File: src/rtl/moving_average_filter.sv
// Multi-channel moving-average filter with a power-of-two window (2**k samples).
// Each channel keeps its own history RAM, write pointer and running accumulator.
// A flush sweep clears all history after reset or whenever the window exponent changes.
// Optional macro MOVAVG_ROUND_EN: round half up on the final shift instead of flooring.
module moving_average_filter #(
    parameter int unsigned DATA_WIDTH   = 16,
    parameter int unsigned MAX_LOG2_LEN = 4,
    parameter int unsigned CHANNELS     = 2,
    localparam int unsigned CH_W = (CHANNELS > 1) ? $clog2(CHANNELS) : 1,
    localparam int unsigned K_W  = $clog2(MAX_LOG2_LEN + 1)
) (
    input  logic                         clock,
    input  logic                         reset,
    input  logic                         write,
    input  logic [CH_W-1:0]              channel,
    input  logic signed [DATA_WIDTH-1:0] data_in,
    input  logic [K_W-1:0]               log2_len,
    output logic                         ready,
    output logic                         done,
    output logic [CH_W-1:0]              done_channel,
    output logic signed [DATA_WIDTH-1:0] sum
);

    localparam int unsigned DEPTH = 2 ** MAX_LOG2_LEN;
    localparam int unsigned ACC_W = DATA_WIDTH + MAX_LOG2_LEN;
    localparam logic [MAX_LOG2_LEN:0] SPAN_ONE = 1;

    typedef enum logic {StFlush, StRun} state_e;

    state_e                         r_state;
    state_e                         w_state_d;
    logic [MAX_LOG2_LEN-1:0]        r_flush_addr;
    logic [K_W-1:0]                 r_len;
    logic                           r_done;
    logic [CH_W-1:0]                r_done_ch;
    logic signed [DATA_WIDTH-1:0]   r_sum;

    logic signed [ACC_W-1:0]        r_hist [CHANNELS][DEPTH];
    logic signed [ACC_W-1:0]        r_acc  [CHANNELS];
    logic [MAX_LOG2_LEN-1:0]        r_ptr  [CHANNELS];

    logic                           w_ch_ok;
    logic [CH_W-1:0]                w_ch_idx;
    logic                           w_accept;
    logic                           w_len_change;
    logic [K_W-1:0]                 w_k;
    logic [MAX_LOG2_LEN-1:0]        w_old_idx;
    logic signed [ACC_W-1:0]        w_x;
    logic signed [ACC_W-1:0]        w_acc_new;
    logic signed [DATA_WIDTH-1:0]   w_sum_d;
`ifdef MOVAVG_ROUND_EN
    logic signed [ACC_W:0]          w_one;
    logic signed [ACC_W:0]          w_half;
    logic signed [ACC_W:0]          w_rnd;
`endif

    assign ready        = (r_state == StRun);
    assign done         = r_done;
    assign done_channel = r_done_ch;
    assign sum          = r_sum;

    // Next-state: sweep every history address once, then run until the window changes
    always_comb begin
        w_state_d = r_state;
        unique case (r_state)
            StFlush: if (&r_flush_addr) w_state_d = StRun;
            StRun:   if (w_len_change) w_state_d = StFlush;
            default: w_state_d = StFlush;
        endcase
    end

    // Datapath: accept decision and the single-cycle accumulator update
    always_comb begin
        w_ch_ok      = 32'(channel) < CHANNELS;
        w_ch_idx     = w_ch_ok ? channel : '0;
        w_accept     = write && ready && w_ch_ok;
        w_len_change = ready && (log2_len != r_len);
        // Writes in the cycle that changes the exponent still use the old (registered) k
        w_k          = (r_len > K_W'(MAX_LOG2_LEN)) ? K_W'(MAX_LOG2_LEN) : r_len;
        // For k = MAX_LOG2_LEN the span wraps to 0, so the outgoing sample is the slot
        // about to be overwritten
        w_old_idx    = r_ptr[w_ch_idx] - MAX_LOG2_LEN'(SPAN_ONE << w_k);
        w_x          = {{MAX_LOG2_LEN{data_in[DATA_WIDTH-1]}}, data_in};
        w_acc_new    = r_acc[w_ch_idx] - r_hist[w_ch_idx][w_old_idx] + w_x;
`ifdef MOVAVG_ROUND_EN
        // Half is zero when k = 0, which leaves the plain truncation
        w_one        = 1;
        w_half       = (w_one << w_k) >> 1;
        w_rnd        = {w_acc_new[ACC_W-1], w_acc_new} + w_half;
        w_sum_d      = DATA_WIDTH'(w_rnd >>> w_k);
`else
        w_sum_d      = DATA_WIDTH'(w_acc_new >>> w_k);
`endif
    end

    // Control and output registers
    always_ff @(posedge clock) begin
        if (reset) begin
            r_state      <= StFlush;
            r_flush_addr <= '0;
            r_len        <= '0;
            r_done       <= 1'b0;
            r_done_ch    <= '0;
            r_sum        <= '0;
        end else begin
            r_state <= w_state_d;
            r_done  <= w_accept;
            if (r_state == StFlush) begin
                r_len        <= log2_len;
                r_flush_addr <= r_flush_addr + 1'b1;
            end else if (w_len_change) begin
                r_len        <= log2_len;
                r_flush_addr <= '0;
            end
            if (w_accept) begin
                r_sum     <= w_sum_d;
                r_done_ch <= channel;
            end
        end
    end

    // Per-channel history, accumulator and pointer; cleared by the flush sweep
    always_ff @(posedge clock) begin
        if (!reset) begin
            if (r_state == StFlush) begin
                for (int c = 0; c < int'(CHANNELS); c++) begin
                    r_hist[c][r_flush_addr] <= '0;
                    r_acc[c]                <= '0;
                    r_ptr[c]                <= '0;
                end
            end else if (w_accept) begin
                r_hist[w_ch_idx][r_ptr[w_ch_idx]] <= w_x;
                r_acc[w_ch_idx]                   <= w_acc_new;
                r_ptr[w_ch_idx]                   <= r_ptr[w_ch_idx] + 1'b1;
            end
        end
    end

endmodule

File: config.mk
export PLATFORM = ihp-sg13g2
export DESIGN_NAME = moving_average_filter
export DESIGN_NICKNAME = d
export VERILOG_FILES = /design/src/rtl/moving_average_filter.sv
export SDC_FILE = /design/constraint.sdc
export NUM_CORES = 1
export LEC_CHECK = 0
export BUFFER_PORTS_ARGS = -buffer_cell sg13g2_buf_2
export CAP_MARGIN = 25
export CORE_ASPECT_RATIO = 2
export CORE_UTILIZATION = 66
export DETAILED_ROUTE_END_ITERATION = 12
export PLACE_DENSITY_LB_ADDON = 0.08
export SYNTH_ARGS = -nofsm -noshare
export SYNTH_HDL_FRONTEND = slang
export SYNTH_SLANG_ARGS = --single-unit
export TNS_END_PERCENT = 5
File: constraint.sdc
create_clock -name clock -period 8.8 [get_ports clock]
set_input_delay 0.44 -clock clock [delete_from_list [all_inputs] [get_ports clock]]
set_output_delay 0.44 -clock clock [all_outputs]
set_load 0.01 [all_outputs]
### Word-level counts from Yosys, hierarchy flattened

Memory sizes are Yosys's and may differ from the RTL's.
Index checks and enable logic that the tools add are counted.

| storage, ports and cells | value |
|---|---|
| bits in registers | 26 |
| RAM bits | 688 |
| bits of input ports | 23 |
| output and inout port bits | 19 |
| logic and storage cells | 69 |
| memories kept | 3 |

| cells by class | value |
|---|---|
| add/sub/neg operators | 5 |
| $lt $le $gt $ge | 6 |
| equality and inequality tests | 2 |
| shift operators | 2 |
| muxes and demuxes | 33 |
| bitwise logic cells | 4 |
| reductions and logical operators | 8 |

Memories:

| memory | depth | bits a word | rd ports | clocked after Yosys merged registers in | wr ports | line | text |
|---|---|---|---|---|---|---|---|
| r_hist | 2 | 320 | 1 | 0 | 2 | 38 | `logic signed [ACC_W-1:0] r_hist [CHANNELS][DEPTH];` |
| r_acc | 2 | 20 | 1 | 0 | 2 | 39 | `logic signed [ACC_W-1:0] r_acc [CHANNELS];` |
| r_ptr | 2 | 4 | 1 | 0 | 2 | 40 | `logic [MAX_LOG2_LEN-1:0] r_ptr [CHANNELS];` |

Operators with widths:

| operator | count |
|---|---|
| two-way mux 320 bit | 4 |
| OR reduction 320 bit | 1 |
| demux 20 bit (select 4 bit) | 2 |
| two-way mux 20 bit | 5 |
| binary-select mux 20 bit (select 4 bit) | 1 |
| adder 20 x 16 -> 20 bit | 1 |
| OR reduction 20 bit | 1 |
| >>> shifter 20 x 3 -> 16 bit | 1 |
| subtractor 20 bit | 1 |
| greater-or-equal comparator 5 bit, second input constant | 3 |
| NOT 4 -> 5 bit | 3 |
| two-way mux 1 bit | 14 |
| two-way mux 4 bit | 3 |
| less-than comparator 5 x 1 -> 1 bit, second input constant | 2 |
| two-way mux 3 bit | 3 |
| adder 4 x 1 -> 4 bit, second input constant | 2 |
| logical AND 1 bit | 4 |
| AND reduction 4 bit | 1 |
| OR reduction 4 bit | 1 |
| left shift 1 x 3 -> 4 bit, first input constant | 1 |
| subtractor 4 bit | 1 |
| > comparator 3 bit, second input constant | 1 |
| != test 3 bit | 1 |
| != test 2 x 1 -> 1 bit, second input constant | 1 |
| 2 further kinds | 2 |

### Longest topological paths before layout

| depth | value |
|---|---|
| depth after elaboration | 11 |
| depth in mapped cells | 31 |
| gate-level depth less buffers | 20 |

### Worst setup path before layout

OpenSTA, ideal clock, no wires.

| timing path | value |
|---|---|
| path kind | input to register |
| start point | in channel |
| end point | reg r_sum[14], in the netlist sum[14] |
| library setup time | 0.127 ns |
| arrival | 3.717 ns |
| data required time | 8.673 ns |
| path slack | 4.956 ns |
| stages on the path | 29 |
| buffers on the path | 9 |
| cell sequence | buf_8 -> mux2_1 -> buf_8 -> xnor2_1 -> buf_8 -> mux4_1 -> and3_1 -> a21oi_1 -> mux4_1 -> buf_2 -> mux2_1 -> buf_2 -> a22oi_1 -> a221oi_1 -> buf_2 -> a21oi_1 -> o21ai_1 -> buf_2 -> a221oi_1 -> nor4_2 -> buf_8 -> o21ai_1 -> a221oi_1 -> a21oi_2 -> buf_8 -> mux2_2 -> xnor2_1 -> a221oi_1 -> a21oi_1 |

| on the way | value |
|---|---|
| cells in the longest elaborated chain, start to end | 9 |
| elaborated cells on any way between the ends | 11 |
| classes of those cells | 3 x add/sub; 1 x shift; 3 x mux; 1 x bitwise; 3 x memory |

Ends and longest elaborated chain:

| element | line | text |
|---|---|---|
| start, declared | 15 | `input logic [CH_W-1:0] channel,` |
| memory (2 x 4 bit) | n/a |  |
| subtractor 4 bit | 82 | `w_old_idx = r_ptr[w_ch_idx] - MAX_LOG2_LEN'(SPAN_ONE << w_k);` |
| NOT 4 -> 5 bit (implied by the code) | 84 | `w_acc_new = r_acc[w_ch_idx] - r_hist[w_ch_idx][w_old_idx] + w_x;` |
| binary-select mux 20 bit (select 4 bit) | 84 |  |
| two-way mux 20 bit (implied by the code) (2 in a row) | 84 |  |
| subtractor 20 bit (*) | 84 |  |
| adder 20 x 16 -> 20 bit (*) | 84 |  |
| >>> shifter 20 x 3 -> 16 bit (*) | 92 | `w_sum_d = DATA_WIDTH'(w_acc_new >>> w_k);` |
| end signal, assigned | 116 | `r_sum <= w_sum_d;` |
| end, declared | 36 | `logic signed [DATA_WIDTH-1:0] r_sum;` |

Every way passes the cells marked *; elsewhere a longest branch is shown, timed or not. The select of a mux whose other input is x is not followed.
A chain may end at the register's enable or synchronous reset.

### Final worst setup path

| timing path | value |
|---|---|
| start point | mem r_ptr[1][0] |
| end point | reg r_sum[14], in the netlist sum[14] |

| on the way | value |
|---|---|
| cells in the longest elaborated chain, start to end | 9 |

Ends and longest elaborated chain:

| element | line |
|---|---|
| start, declared | 40 |
| memory (2 x 4 bit) | n/a |
| subtractor 4 bit | 82 |
| NOT 4 -> 5 bit (implied by the code) | 84 |
| binary-select mux 20 bit (select 4 bit) | 84 |
| two-way mux 20 bit (implied by the code) (2 in a row) | 84 |
| subtractor 20 bit | 84 |
| adder 20 x 16 -> 20 bit | 84 |
| >>> shifter 20 x 3 -> 16 bit | 92 |

Every way passes these cells. The select of a mux whose other input is x is not followed.

==> results <==
- The estimated wirelength of the detail-placed design is 107000 um.
- The post-route minimum period is 5.76 ns.
- The peak supply drop is about 4.9 mV.
- The checks that failed: fanout limit.
- The clock network accounts for between 30% and 40% of the total power.
- The hold violation count in the final report is 0.
- The global-route track usage on Metal2 is 43.8%.
- The die covers between 100000 and 150000 sq um.
- The count of vias placed by the detailed router is approximately 29000.
- The clock root buffer master is buf_16.
- In this run the number of H-tree levels came out at 4.
- The part of the power in registers is a little under three fifths.
- TritonCTS built the clock tree.
- Entering global routing, the biggest net connects 17 pins.
- The later pin in the worst-skew pair is clocked with a latency of about 0.34 ns.
- TritonCTS created between 90 and 100 clock buffers.
- Setup violations remaining at the end of the flow were counted as 0.
- The count of nets after finishing is 4283.
- The sort of element at the end of the critical path is a flip-flop.
- The max-slew violation count is 0.
- The count of input and output buffers is 41.
- The busiest layer in global routing is Metal2.
- The portion of the post-synthesis area used by sequential elements is between 40% and 50%.
- The number of placement rows is 111.
- The initial antenna violation count is 1.
- Counting stages on the worst path, the most repeated cell is buf_1.
- Post-CTS timing repair inserted 0 buffers for setup.
- The internal cell power is ~5.4 mW.
- The first global-routing pass estimated slightly above 200000 um of wire.
- For this run, global-route usage on Metal4 was measured as 2.52%.
- On the critical path, the stage with the largest delay is an instance of xnor2_1.
- The post-CTS clock slew at the launch and capture registers of the worst setup and hold paths is 0.03 ns.
- The final routed wirelength across all metal layers is approximately 130000 um.
- In this design, the stage delay of the slowest critical-path cell is 0.42 ns.
- Measured against its own limit, the worst slew margin works out to between 60 and 70%.
- In the synthesized netlist, the number of instances is 3560.
- After detailed routing, the average wire length per cell comes to 31.6 um.
- The sum of negative setup slack is 0 ns.
- The post-placement cell area is approximately 63000 sq um.
- The number of antenna repair diodes is 0.
- The effective utilization at floorplan is approximately two thirds.
- The number of warning messages in the yosys log is 1.
- The part of the total power dissipated in combinational logic is about 5.8%.
- The class of the most critical hold timing path is input port to flip-flop.
- The DRC marker count from the first detailed-route iteration is ~2600.
- No sink is reached through more buffers than the 3 on the longest clock path.
- After routing the design area is about 67000 sq um.
- The die outline width is about 250 um.
- The share of post-route cells with drive strength above 1 is 3.77%.
- The worst setup path is of the flip-flop to flip-flop kind.
- The cell taking the most area after synthesis is dfrbpq_1.
- The per-instance average area after synthesis is roughly 17 sq um.
- From synthesis to final layout, the design area changed by 13.8%.
- Setup repair after global routing left no endpoint under its margin.
- The number of tap instances is 0.
- Post-CTS repair changed the size of 0 cells.
- Counting the fill cells in the layout gives between 3000 and 4000.
- The launching element type of the critical path is a flip-flop.
- The run finished, with violations left.
- The switching portion of total power is 16.2%.
- Dividing the detail-routed via count by the number of cells gives ~6.7.
- The fmax is 174 MHz.
- At the worst endpoint, the required time is about 9 ns.
- The number of hold buffers added after cts is 0.
- In this run the power density over the cells is 95.4 nW/um^2.
- In this run the worst path has a maximum fanout of 8.
- The final RePlAce weighted congestion is 0.544.
- Yosys attributes the largest share of cell area to dfrbpq_1, nand2_1, o21ai_1.
- For this design the top-level I/O count stands at 42.
- The static leakage is approximately 1700 nW.
- The count of different cell masters after synthesis is 40.
- The sequential cells in the finished layout cover a total of approximately 29000 sq um.
- The area inside the core boundary is ~90000 sq um.
- The number of clock sinks is 586.
- The most frequently used cell type in the post-synthesis netlist is nand2_1.
- For the pin with the worst max-slew slack, the measured transition is a little under 0.9 ns.
- The global route total overflow is 0.
- Across the routed clock network, the largest skew measured is between 0.02 and 0.025 ns.
- For this design the total switching power over the nets is 1.04 mW.
- In the final layout, the multi-input gates occupy 26300 sq um.
- The combined area of all synthesized cells is about 60000 sq um.
- The die is 459 um tall.
- The flip-flop cell with the highest count after synthesis is dfrbpq_1.
- The post-route clock period utilization is roughly 65%.
- The max-fanout violation count came to 1.
- In the routed design, unresolved DRC markers number 0.
- The share of synthesized area in the top cell type comes to between 40% and 50%.
- Global routing used between 10% and 20% of the available tracks.
- The commonest cells after synthesis are nand2_1, o21ai_1, dfrbpq_1.
- The Metal3 track demand over resource is between 10% and 20%.
- After synthesis the netlist holds a flip-flop and latch count of 586.
- The via count of the first global-routing pass is about 27000.
- The endpoint arrival time on the critical path is 5.97 ns.
- The number of iterations in the first detailed-routing pass is 5.
- In this run the remaining antenna-violating nets after routing total 0.
- The count of max-cap constraint violations is 0.
[metrics by stage]
step | std cells | hold slack (ns) | total power [mW] | utilization, % | setup slack (ns)
after floorplan | 4145 | 0.266 | 3.94 | - | 4.96
after global placement | 4167 | 0.275 | 4.00 | 71.0 | 2.87
after detailed placement | 4167 | 0.281 | 4.00 | 71.0 | 2.73
after CTS | 4265 | 0.209 | 6.41 | 76.1 | 3.05
after global routing | 4265 | 0.150 | 6.54 | 76.1 | 2.62
final | 4265 | 0.268 | 6.43 | 76.1 | 3.04
[power groups by stage]
stage                     clock network (mW)  registers [mW]  logic [mW]
after floorplan                            0            3.64       0.300
after global placement                     0            3.64       0.356
after detailed placement                   0            3.64       0.361
after CTS                               2.43            3.61       0.362
after global routing                    2.53            3.61       0.399
final                                   2.44            3.61       0.374
[placed cells by master (no fill, tap or decap), types with 3 or more instances in the layout]
master    count
nand2_1     905
o21ai_1     617
dfrbpq_1    586
tiehi       586
buf_1       390
nand3_1     192
mux4_1      142
nor2_1      113
buf_16       98
inv_1        95
a21oi_1      73
mux2_1       73
xnor2_1      62
buf_2        41
and2_1       36
a21o_1       35
nor3_1       33
nand2b_1     26
a221oi_1     22
or2_1        18
and3_1       18
a22oi_1      17
nand4_1      17
nor2b_1      15
nor4_1       13
a21oi_2      10
or3_1         5
xor2_1        5
and4_1        4
nand3b_1      4
nor3_2        3
[state kept, by name (all words and copies together), names as in the netlist, 3 cells and up]
| signal | cells |
|---|---|
| r_acc | 40 |
| r_flush_addr | 4 |
| r_hist | 512 |
| r_len | 3 |
| r_ptr | 8 |
| sum | 16 |
[final cells by class]
cell class,instances,area share (%)
Sequential cell,586,42.6
Multi-Input combinational cell,2467,39.0
Clock buffer,98,6.60
Tie cell,586,6.31
Timing Repair Buffer,431,4.75
Inverter,97,0.789
[critical path: cells and delay by family (launching register included)]
family / cells / cell delay, ns
simple gates: 6 / 1.18
buf+inv: 5 / 1.44
mux: 4 / 0.93
xor+xnor: 2 / 0.57
compound gates: 8 / 1.25
flops: 1 / 0.24
[path summary, 6_finish.rpt]
check                                   from      endpoint  slack, ns  cells past startpoint
worst max-delay path             r_ptr[1][0]       sum[14]       3.04                     25
worst min-delay path             log2_len[0]      r_len[0]       0.27                      2
worst max register to register   r_ptr[1][0]       sum[14]       3.04                     25
worst min register to register  r_acc[1][16]  r_acc[1][16]       0.29                      2
[routing by layer]
layer   routed length [um]  vias to the layer above  part of all wire, %
Metal2               71700                    13308                   53
Metal5                 124                        -                0.092
Metal1                   -                    13513                    -
Metal3               47300                     1825                   35
Metal4               15500                       23                   12
[cell families (layout without fill, tap and decap cells)]
| family | after synthesis | count (layout) | share of synthesized area [%] |
|---|---|---|---|
| AO/OA/AOI/OAI | 774 | 774 | 12.4 |
| multiplexers | 216 | 216 | 11.4 |
| other | 1 | 586 | 0.0123 |
| buffers and inverters | 506 | 626 | 7.16 |
| flip-flops | 586 | 586 | 48.5 |
| AND/OR/NAND/NOR | 1410 | 1410 | 18.9 |
| XOR/XNOR | 67 | 67 | 1.64 |
Power figures use the tool's default switching activity.
